### src/rtl/hash_word_sequencer.sv
// Hash display controller: latches a 256-bit hash, walks the 16:1 word select
// (manual or timed), and scans the selected word across four digit positions.
module hash_word_sequencer #(
    parameter int STEP_TICKS = 50_000_000,
    parameter int SCAN_TICKS = 50_000
) (
    input  logic         clk,
    input  logic         reset,
    input  logic [255:0] hash_in,
    input  logic         hash_valid,
    output logic         hash_ready,
    input  logic         run,
    input  logic         step,
    input  logic         clear,
    output logic [255:0] hashed,
    output logic [3:0]   sel,
    input  logic [15:0]  word_in,
    output logic [3:0]   digit_val,
    output logic [3:0]   digit_en,
    output logic         wrap,
    output logic [1:0]   state_o
);

    localparam int STEP_W = $clog2(STEP_TICKS);
    localparam int SCAN_W = $clog2(SCAN_TICKS);
    localparam logic [STEP_W-1:0] STEP_LAST = STEP_W'(STEP_TICKS - 1);
    localparam logic [SCAN_W-1:0] SCAN_LAST = SCAN_W'(SCAN_TICKS - 1);

    typedef enum logic [1:0] {
        EMPTY = 2'b00,
        SHOW  = 2'b01,
        AUTO  = 2'b10
    } state_t;

    state_t            state;
    state_t            state_next;
    logic [STEP_W-1:0] step_cnt;
    logic [SCAN_W-1:0] scan_cnt;
    logic [1:0]        digit_idx;
    logic              accept;
    logic              advance;
    logic              step_count_on;
    logic              step_term;
    logic              scan_term;

    function automatic logic [3:0] one_hot4(input logic [1:0] idx);
        return 4'b0001 << idx;
    endfunction

    assign state_o   = state;
    assign step_term = (step_cnt == STEP_LAST);
    assign scan_term = (scan_cnt == SCAN_LAST);

    always_ff @(posedge clk or posedge reset) begin
        if (reset) begin
            state <= EMPTY;
        end else begin
            state <= state_next;
        end
    end

    // Priority: clear, then accept, then advance, then run-driven transitions.
    always_comb begin
        state_next    = state;
        advance       = 1'b0;
        step_count_on = 1'b0;
        hash_ready    = (state == AUTO) ? (sel == 4'hF) : 1'b1;
        accept        = hash_valid && hash_ready && !clear;
        if (clear) begin
            state_next = EMPTY;
        end else if (accept) begin
            state_next = run ? AUTO : SHOW;
        end else begin
            case (state)
                EMPTY: state_next = EMPTY;
                SHOW: begin
                    advance = step;
                    if (run) begin
                        state_next = AUTO;
                    end
                end
                AUTO: begin
                    if (!run) begin
                        state_next = SHOW;
                    end else if (step_term) begin
                        advance = 1'b1;
                    end else begin
                        step_count_on = 1'b1;
                    end
                end
                default: state_next = EMPTY;
            endcase
        end
    end

    always_ff @(posedge clk or posedge reset) begin
        if (reset) begin
            hashed   <= '0;
            sel      <= '0;
            wrap     <= 1'b0;
            step_cnt <= '0;
        end else begin
            wrap     <= 1'b0;
            step_cnt <= step_count_on ? step_cnt + 1'b1 : '0;
            if (clear) begin
                hashed <= '0;
                sel    <= '0;
            end else if (accept) begin
                hashed <= hash_in;
                sel    <= '0;
            end else if (advance) begin
                sel  <= sel + 4'd1;
                wrap <= (sel == 4'hF);
            end
        end
    end

    // Digit scan stage: outputs are registered from the index and word seen this cycle.
    always_ff @(posedge clk or posedge reset) begin
        if (reset) begin
            scan_cnt  <= '0;
            digit_idx <= '0;
            digit_en  <= '0;
            digit_val <= '0;
        end else if (clear || state == EMPTY) begin
            scan_cnt  <= '0;
            digit_idx <= '0;
            digit_en  <= '0;
            digit_val <= '0;
        end else begin
            digit_en  <= one_hot4(digit_idx);
            digit_val <= word_in[{digit_idx, 2'b00} +: 4];
            if (scan_term) begin
                scan_cnt  <= '0;
                digit_idx <= digit_idx + 2'd1;
            end else begin
                scan_cnt <= scan_cnt + 1'b1;
            end
        end
    end

endmodule

### config.mk
export PLATFORM = ihp-sg13g2
export DESIGN_NAME = hash_word_sequencer
export DESIGN_NICKNAME = d
export VERILOG_FILES = /design/src/rtl/hash_word_sequencer.sv
export SDC_FILE = /design/constraint.sdc
export NUM_CORES = 1
export LEC_CHECK = 0
export BUFFER_PORTS_ARGS = -buffer_cell sg13g2_buf_2
export CORE_MARGIN = 18
export CORE_UTILIZATION = 30
export CTS_BUF_LIST = sg13g2_buf_16
export DETAILED_ROUTE_END_ITERATION = 8
export PLACE_DENSITY = 0.65
export REMOVE_ABC_BUFFERS = 1
export SETUP_SLACK_MARGIN = 0.15
export SLEW_MARGIN = 25
export SYNTH_ARGS = -nofsm -noshare
export SYNTH_HDL_FRONTEND = slang
export SYNTH_SLANG_ARGS = --single-unit
### constraint.sdc
create_clock -name clk -period 19.8 [get_ports clk]
set_input_delay 3.96 -clock clk [delete_from_list [all_inputs] [get_ports clk]]
set_output_delay 3.96 -clock clk [all_outputs]
set_load 0.005 [all_outputs]
==> flow_summary.ini, run 1 <==
[synth]
ys_ff_latch = 315
netlist.area_leader.share_pct = 66.20
synth_seq_area_share_pct = 66.20
yosys-top-cells-area = dfrbpq_1 66%, a22oi_1 12%, inv_1 6.3%
synthFlopType = dfrbpq_1
synth_area_per_cell_sq_um = 20.44
yosysWarnings = 1
synth_area_leader_cell = dfrbpq_1
netlist_instances = 1141
synth_cell_type_count = 35
netlist_area_sq_um = 23320

[grt]
grt_max_degree = 9
grt_use_total_pct = 7.484
grt_pass1_wl_mm = 85.38
grt_antenna_before_repair = 0
gr-total-overflow = 0
grt_pass1_vias = 11313

[timing]
clock.fmax_mhz = 162.7
rsz0062_at_grt = no
worst_slack_ns = 13.65
drv_fanout = 0
clock_skew_ns = 0.007158
setup_tns_ns = 0
maxSlewViolCount = 0
hold_viol_final = 0
slew_headroom_pct = 78.71
tightest_slew_ns = 0.5338
fin_crit_sh_pct = 31.05
period_needed_ns = 6.147
finalSetupViolCount = 0

[floorplanning]
die_h_um = 314.8
nWellTaps = 0
io-pin-count = 550
die_x_um = 314.8
die-area_sq_um = 99110
rows = 73
start_util_pct = 30.36
coreArea_sq_um = 76820

[cells_and_area]
fin_nets = 2080
seq_area_sq_um = 15430
area_growth_syn_to_layout_pct = 30.14
nFillCells = 4703
multi_input_area_sq_um = 5209
final_area_sq_um = 30350
layout-drive-gt1-share_pct = 33.81
n_antenna_cell = 0

[detailed_routing]
final_antenna_net_count = 0
first_pass_iters = 4
via_per_inst = 5.826
routedWlPerCell_um = 33.04
routed_wl_mm = 59.50
drt_drc_violations_left = 0
num_vias = 10493
drtIter0Drc = 528
wl_metal4_um = 941
dr_wl_metal3_mm = 29.30
wl_metal2_mm = 29.25

[clock_tree]
cts_buffer_depth = 3
clkSlewWorstSetupHoldPaths_ns = 0.02
hold_buffers = 0
ctsHtreeMaxLevel = 3
post-cts-setup-buffers = 0
cts_buffers = 49
cts_tree = built
insertion_delay_ns = 0.27
cts_resized = 0
root_buffer = buf_16
cts.sinks = 315

[worst_setup_path]
crit_path_end_kind = asynchronous set/reset pin
r2r-start = sel[0]
worstSetupStartpointType = input port
critPathCapture = hashed[16]
startpoint = reset
slowest_delay_ns = 0.25
reg2reg_to = hashed[163]
arrival_ns = 6.24
path_cells = buf_2, inv_1, buf_1, buf_1, buf_1, buf_1, buf_1, buf_1, buf_1, buf_1, buf_1, buf_1
critPathBufInv = 12
crit_type = input port to asynchronous set/reset pin
cp.depth = 12
slowest_stage = buf_1
cp_top_family = buffers and inverters
rr_worst_depth = 11
path_common_cell = buf_1
ff2ff_setup_slack_ns = 17.26
critical_path.max_fanout = 8
critPathRequiredTime_ns = 19.89

[pwr]
p_per_area_nw_per_um2 = 51.62
p_leak_nw = 3103
ir_drop_mv = 0.8095

[run_status]
status = complete, no violations

[placed_design]
place_congestion = 0.6015
io_buffers = 549
placed_area_sq_um = 28080
post-place-ws_ns = 13.31
dp_hpwl_mm = 48.77

[min_path]
hold_path_class = flip-flop to flip-flop
min_from = scan_cnt[0]

[flow_run]
drv_cap = 0
## worst min-delay path by stage
| stage | endpoint | slack (ns) | cells past startpoint |
|---|---|---|---|
| floorplan | scan_cnt[0] | 0.28 | 1 |
| global placement | scan_cnt[0] | 0.30 | 1 |
| detailed placement | hashed[149] | 0.31 | 2 |
| CTS | hashed[149] | 0.31 | 2 |
| global route | hashed[245] | 0.32 | 2 |
| finish | scan_cnt[0] | 0.31 | 1 |
## state kept, by name, indices dropped and copies added (netlist names)
register / flops
sel: 4
scan_cnt: 16
digit_val: 4
digit_idx: 2
digit_en: 4
hashed: 256
state_o: 2
step_cnt: 26
wrap: 1
## power by group
group | switching (W) | internal [W] | total, W
logic | 0.0000510 | 0.0000439 | 0.0000951
clock network | 0.000188 | 0.000367 | 0.000558
registers | 0.0000122 | 0.000902 | 0.000914
## cell usage in the layout, fill, tap and decap left out
| cell type | n |
|---|---|
| o21ai_1 | 5 |
| nor2b_2 | 1 |
| and3_1 | 2 |
| or2_1 | 2 |
| and2_1 | 11 |
| dfrbpq_1 | 315 |
| nor4_1 | 5 |
| mux4_1 | 4 |
| buf_2 | 549 |
| and3_2 | 1 |
| nor2_1 | 57 |
| nand2_1 | 21 |
| a21o_1 | 2 |
| inv_1 | 268 |
| and4_1 | 1 |
| nor2b_1 | 1 |
| nor2_2 | 4 |
| nand4_1 | 12 |
| a22oi_1 | 256 |
| or3_1 | 1 |
| nand2b_1 | 4 |
| or3_2 | 1 |
| xnor2_1 | 16 |
| nor4_2 | 3 |
| xor2_1 | 26 |
| nor3_1 | 11 |
| or4_1 | 3 |
| mux2_1 | 4 |
| buf_16 | 50 |
| a21oi_1 | 4 |
| nand3_1 | 20 |
| buf_1 | 138 |
| a221oi_1 | 1 |
| nand3b_1 | 2 |
## routing by layer
layer	part of all wire (%)	up-vias	GRT usage, %
Metal5	0.0050	-	0
Metal4	1.6	2	0.03019
Metal3	49	143	13.18
Metal2	49	4959	17.06
Metal1	-	5389	-
## synthesized netlist by cell type (5+ instances only)
| cell type | count |
|---|---|
| nor2_1 | 57 |
| nor4_1 | 5 |
| buf_2 | 14 |
| dfrbpq_1 | 315 |
| nand3_1 | 20 |
| inv_1 | 268 |
| o21ai_1 | 5 |
| and2_1 | 11 |
| a22oi_1 | 256 |
| nand2_1 | 21 |
| nand4_1 | 12 |
| buf_1 | 9 |
| buf_4 | 27 |
| xnor2_1 | 16 |
| nor3_1 | 11 |
| buf_8 | 27 |
| xor2_1 | 26 |
## area by class of cell
cell class	instances	share of cell area [%]
Multi-Input combinational cell	481	17.16
Timing Repair Buffer	687	19.71
Sequential cell	315	50.85
Clock buffer	50	7.473
Inverter	268	4.807
## through the flow
step	hold WS [ns]	std cells	util, %	total power, W
2_1_floorplan	0.2833	1064	-	0.0009738
3_3_place_gp	0.2985	1751	36.55	0.001013
3_5_place_dp	0.3051	1751	36.55	0.001015
4_1_cts	0.3130	1801	39.51	0.001570
5_1_grt	0.3248	1801	39.51	0.001606
6_report	0.3119	1801	39.51	0.001567
## logic make-up (layout without fill, tap and decap cells)
kind of cell,count (synthesis),in the layout,share of synthesized area (%)
simple gates,163,163,6.289
flops,315,315,66.20
compound gates,268,268,12.44
mux,8,8,0.9652
buf+inv,345,1005,11.50
xor+xnor,42,42,2.615
Note: power is estimated with default switching activity, not from simulation.
==> inputs of run 2 (changes only) <==
==> constraint.sdc (replaced) <==
create_clock -name clk -period 5.97 [get_ports clk]
set_input_delay 1.194 -clock clk [delete_from_list [all_inputs] [get_ports clk]]
set_output_delay 1.194 -clock clk [all_outputs]
set_load 0.005 [all_outputs]
==> flow_summary.ini, run 2 (synthesized netlist as in run 1, its figures left out) <==
[worst_setup_path]
path_common_cell = buf_1
arrival_ns = 2.91
cp_top_family = buffers and inverters
rr_worst_depth = 11
worstSetupStartpointType = input port
slowest_delay_ns = 0.27
crit_path_end_kind = flip-flop
critical_path.max_fanout = 8
reg2reg_to = hashed[37]
ff2ff_setup_slack_ns = 3.72
path_cells = buf_2, o21ai_1, nor2b_2, buf_1, buf_1, buf_1, buf_1, buf_1, buf_1, a22oi_1, inv_1
crit_type = input port to flip-flop
critPathBufInv = 8
slowest_stage = nor2b_2
cp.depth = 11
critPathRequiredTime_ns = 6.12
r2r-start = sel[0]

[cells_and_area]
fin_cells = 1801
largest-register = hashed
fin_nets = 2080
multi_input_area_sq_um = 5209
seq_area_sq_um = 15430
top_regs = hashed x256, step_cnt x26, scan_cnt x16
nFillCells = 4633
layout-drive-gt1-share_pct = 33.81
final_area_sq_um = 30350
layout_commonest_cell = buf_2
layout_common_cells = 549 x buf_2, 315 x dfrbpq_1, 268 x inv_1, 256 x a22oi_1, 138 x buf_1
n_antenna_cell = 0
largest_reg_flops = 256
area_growth_syn_to_layout_pct = 30.14

[timing]
clock_skew_ns = 0.006031
period_needed_ns = 2.759
slew_headroom_pct = 78.60
fin_crit_sh_pct = 46.21
holdWs_ns = 0.3087
clock.fmax_mhz = 362.5
finalSetupViolCount = 0
rsz0062_at_grt = no
hold_viol_final = 0
maxSlewViolCount = 0
drv_fanout = 0
tightest_slew_ns = 0.5365

[placed_design]
dp_cells = 1751
placed_area_sq_um = 28080
place_congestion = 0.6103
dp_hpwl_mm = 49.36
io_buffers = 549

[clock_tree]
clkSlewWorstSetupHoldPaths_ns = 0.03
cts_resized = 0
insertion_delay_ns = 0.27
post-cts-setup-buffers = 0
cts_tree = built
cts.sinks = 315
hold_buffers = 0
cts_buffer_depth = 3
cts_buffers = 49
root_buffer = buf_16
ctsHtreeMaxLevel = 3

[pwr]
power_frac_seq_pct = 58.5
p_int_w = 0.004354
p_leak_nw = 3118
p_switching_w = 0.0008290
combPwrFrac_pct = 6.1
p_per_area_nw_per_um2 = 170.9
pwr-share-clk_pct = 35.5
ir_drop_mv = 2.867
switching_share_pct = 15.98

[flow_run]
drv_cap = 0

[min_path]
hold_depth = 1
hold_path_class = flip-flop to flip-flop
min_to = step_cnt[0]
min_from = step_cnt[0]

[grt]
grt_pass1_vias = 11210
grt_max_degree = 9
grt_use_total_pct = 7.526
grt_pass1_wl_mm = 85.36
grt_antenna_before_repair = 0
gr-total-overflow = 0

[detailed_routing]
routedWlPerCell_um = 33.36
final_antenna_net_count = 0
num_vias = 10644
wl_metal2_mm = 29.45
wl_metal4_mm = 1.002
via_per_inst = 5.910
dr_wl_metal3_mm = 29.61
routed_wl_mm = 60.08
first_pass_iters = 4
drt_drc_violations_left = 0
drtIter0Drc = 480

[run_status]
status = complete, no violations

[floorplanning]
rows = 73
start_util_pct = 30.36
coreArea_sq_um = 76820
die_h_um = 314.8
nWellTaps = 0
die-area_sq_um = 99110
die_x_um = 314.8
io-pin-count = 550
-- run 2: per-layer routing --
metal	share of wire [%]	up-vias	global-route usage (%)
Metal1	-	5394	-
Metal2	49	5083	17.12
Metal3	49	161	13.21
Metal5	0.025	-	0
Metal4	1.7	6	0.1208
-- run 2: worst reg2reg max path, delay by kind of cell, from the launching register on --
kind,cells,stage delay (ns)
flops,1,0.23
buf+inv,7,1.16
simple gates,2,0.44
compound gates,2,0.31
-- run 2: power groups by stage --
stage	Sequential, W	Combinational [W]	Clock (W)
final	0.00303	0.000316	0.00184
after global routing	0.00304	0.000347	0.00194
after CTS	0.00303	0.000317	0.00186
after detailed placement	0.00305	0.000316	0
after global placement	0.00305	0.000312	0
after floorplan	0.00309	0.000136	0
-- run 2: layout make-up --
cell class              instances  share of cell area (%)
clock buffers                  50                   7.473
inverters                     268                   4.807
multi-input cells             481                   17.16
flip-flops and latches        315                   50.85
repair buffers                687                   19.71
-- run 2: per-stage QoR --
stage / util [%] / setup TNS [ns] / worst slack [ns] / power [W]
global route: 39.51 / 0 / 2.998 / 0.005325
finish: 39.51 / 0 / 3.211 / 0.005186
global placement: 36.55 / 0 / 3.014 / 0.003362
detailed placement: 36.55 / 0 / 2.919 / 0.003367
floorplan: - / -406.84 / -0.7416 / 0.003229
CTS: 39.51 / 0 / 3.226 / 0.005208
-- run 2: how the worst max path moves through the flow --
| stage | from | to | slack (ns) |
|---|---|---|---|
| 6_report | hash_valid | hashed[37] | 3.21 |
| 3_5_place_dp | hash_valid | hashed[162] | 2.92 |
| 3_3_place_gp | hash_valid | hashed[207] | 3.01 |
| 5_1_grt | hash_valid | hashed[37] | 3.00 |
| 4_1_cts | hash_valid | hashed[37] | 3.23 |
| 2_1_floorplan | reset | digit_en[0] | -0.74 |
==> inputs of run 3 (changes only) <==
==> constraint.sdc (replaced) <==
create_clock -name clk -period 2.7 [get_ports clk]
set_input_delay 0.54 -clock clk [delete_from_list [all_inputs] [get_ports clk]]
set_output_delay 0.54 -clock clk [all_outputs]
set_load 0.005 [all_outputs]
==> flow_summary.ini, run 3 (synthesized netlist as in run 1, its figures left out) <==
[pwr]
combPwrFrac_pct = 6.4
ir_drop_mv = 6.470
power_frac_seq_pct = 58.2
switching_share_pct = 16.11
p_leak_nw = 3087
p_switching_w = 0.001854
pwr-share-clk_pct = 35.4
power_w = 0.01151
p_per_area_nw_per_um2 = 373.8
p_int_w = 0.009651

[timing]
clock_skew_ns = 0.005663
finalSetupViolCount = 0
slew_headroom_pct = 81.44
hold_viol_final = 0
rsz0062_at_grt = no
worst_slack_ns = 0.7839
drv_fanout = 0
period_needed_ns = 1.916
setup_tns_ns = 0
maxSlewViolCount = 0
fin_crit_sh_pct = 70.97
clock.fmax_mhz = 521.9
tightest_slew_ns = 0.4654

[clock_tree]
cts_buffers = 49
cts_buffer_depth = 3
clkSlewWorstSetupHoldPaths_ns = 0.02
root_buffer = buf_16
ctsHtreeMaxLevel = 3
cts.sinks = 315
cts_tree = built
insertion_delay_ns = 0.27
post-cts-setup-buffers = 0
cts_resized = 0
hold_buffers = 0

[cells_and_area]
largest_reg_flops = 256
area_growth_syn_to_layout_pct = 32.02
final_util_pct = 40.08
n_antenna_cell = 0
fin_nets = 2116
layout-drive-gt1-share_pct = 34.40
top_regs = hashed x256, step_cnt x26, scan_cnt x16
layout_commonest_cell = buf_2
nFillCells = 4664
fin_cells = 1837
largest-register = hashed
layout_common_cells = 563 x buf_2, 315 x dfrbpq_1, 268 x inv_1, 256 x a22oi_1, 151 x buf_1

[placed_design]
dp_cells = 1787
post-place-ws_ns = 0.5821
place_congestion = 0.6020
io_buffers = 549
dp_hpwl_mm = 50.50

[worst_setup_path]
slowest_stage = nor2_1
critical_path.max_fanout = 8
slowest_delay_ns = 0.40
crit_path_end_kind = flip-flop
critPathRequiredTime_ns = 2.85
crit_type = flip-flop to flip-flop
worstSetupStartpointType = flip-flop
path_cells = and4_1, o21ai_1, nor2_1, buf_8, buf_8, buf_2, buf_1, a22oi_1, inv_1
path_common_cell = buf_8
arrival_ns = 2.07

[grt]
grt_antenna_before_repair = 0
grt_max_degree = 9
gr-total-overflow = 0
grt_pass1_vias = 11445
grt_pass1_wl_mm = 88.03
grt_use_total_pct = 7.765

[run_status]
status = complete, no violations

[detailed_routing]
drtIter0Drc = 428
final_antenna_net_count = 0
drt_drc_violations_left = 0
first_pass_iters = 5
routedWlPerCell_um = 33.66
via_per_inst = 5.817
num_vias = 10686
routed_wl_mm = 61.83

[floorplanning]
die_x_um = 314.8
rows = 73
coreArea_sq_um = 76820
nWellTaps = 0
start_util_pct = 30.36
io-pin-count = 550
die_h_um = 314.8
die-area_sq_um = 99110

[flow_run]
drv_cap = 0

[min_path]
hold_path_class = flip-flop to flip-flop
==> run 3: critical path, delay by kind of cell, from the launching register on <==
kind	cells	cell delay [ns]
AO/OA/AOI/OAI	2	0.27
buffers and inverters	5	0.63
flip-flops	1	0.25
AND/OR/NAND/NOR	2	0.65
==> run 3: path summary, 6_finish.rpt <==
kind / start / end / slack, ns / cells past startpoint
worst max-delay path: sel[0] / hashed[161] / 0.78 / 9
worst min-delay path: step_cnt[0] / step_cnt[0] / 0.31 / 1
worst max register to register: sel[0] / hashed[161] / 0.78 / 9
worst min register to register: step_cnt[0] / step_cnt[0] / 0.31 / 1
max in group asynchronous: reset / hashed[176] / 1.23 / 5
min in group asynchronous: reset / step_cnt[13] / 0.96 / 3
==> run 3: power by group through the flow <==
stage | Sequential [W] | Combinational (W) | Clock, W
6_report | 0.00670 | 0.000732 | 0.00407
2_1_floorplan | 0.00684 | 0.000301 | 0
5_1_grt | 0.00672 | 0.000802 | 0.00430
3_5_place_dp | 0.00675 | 0.000733 | 0
4_1_cts | 0.00670 | 0.000736 | 0.00412
3_3_place_gp | 0.00674 | 0.000720 | 0
==> run 3: stage by stage <==
stage                     cell area, sq um  hold slack (ns)
after global routing                 30790           0.3225
after CTS                            30790           0.3147
after detailed placement             28520           0.3059
after global placement               28500           0.2958
final                                30790           0.3143
after floorplan                      22100           0.2833
==> run 3: per-layer routing <==
layer / up-vias / share of wire [%] / track usage, % / routed length (um)
Metal5: - / 0 / 0 / 0
Metal4: 0 / 1.7 / 0.03882 / 1023
Metal3: 143 / 49 / 13.72 / 30340
Metal2: 5065 / 49 / 17.64 / 30470
Metal1: 5478 / - / - / -
==> run 3: area by class of cell <==
type	count	area, sq um	area share [%]
clock buffer	50	2268	7.367
timing repair buffer	723	6419	20.85
sequential	315	15430	50.12
multi-input combinational	481	5209	16.92
inverter	268	1459	4.738
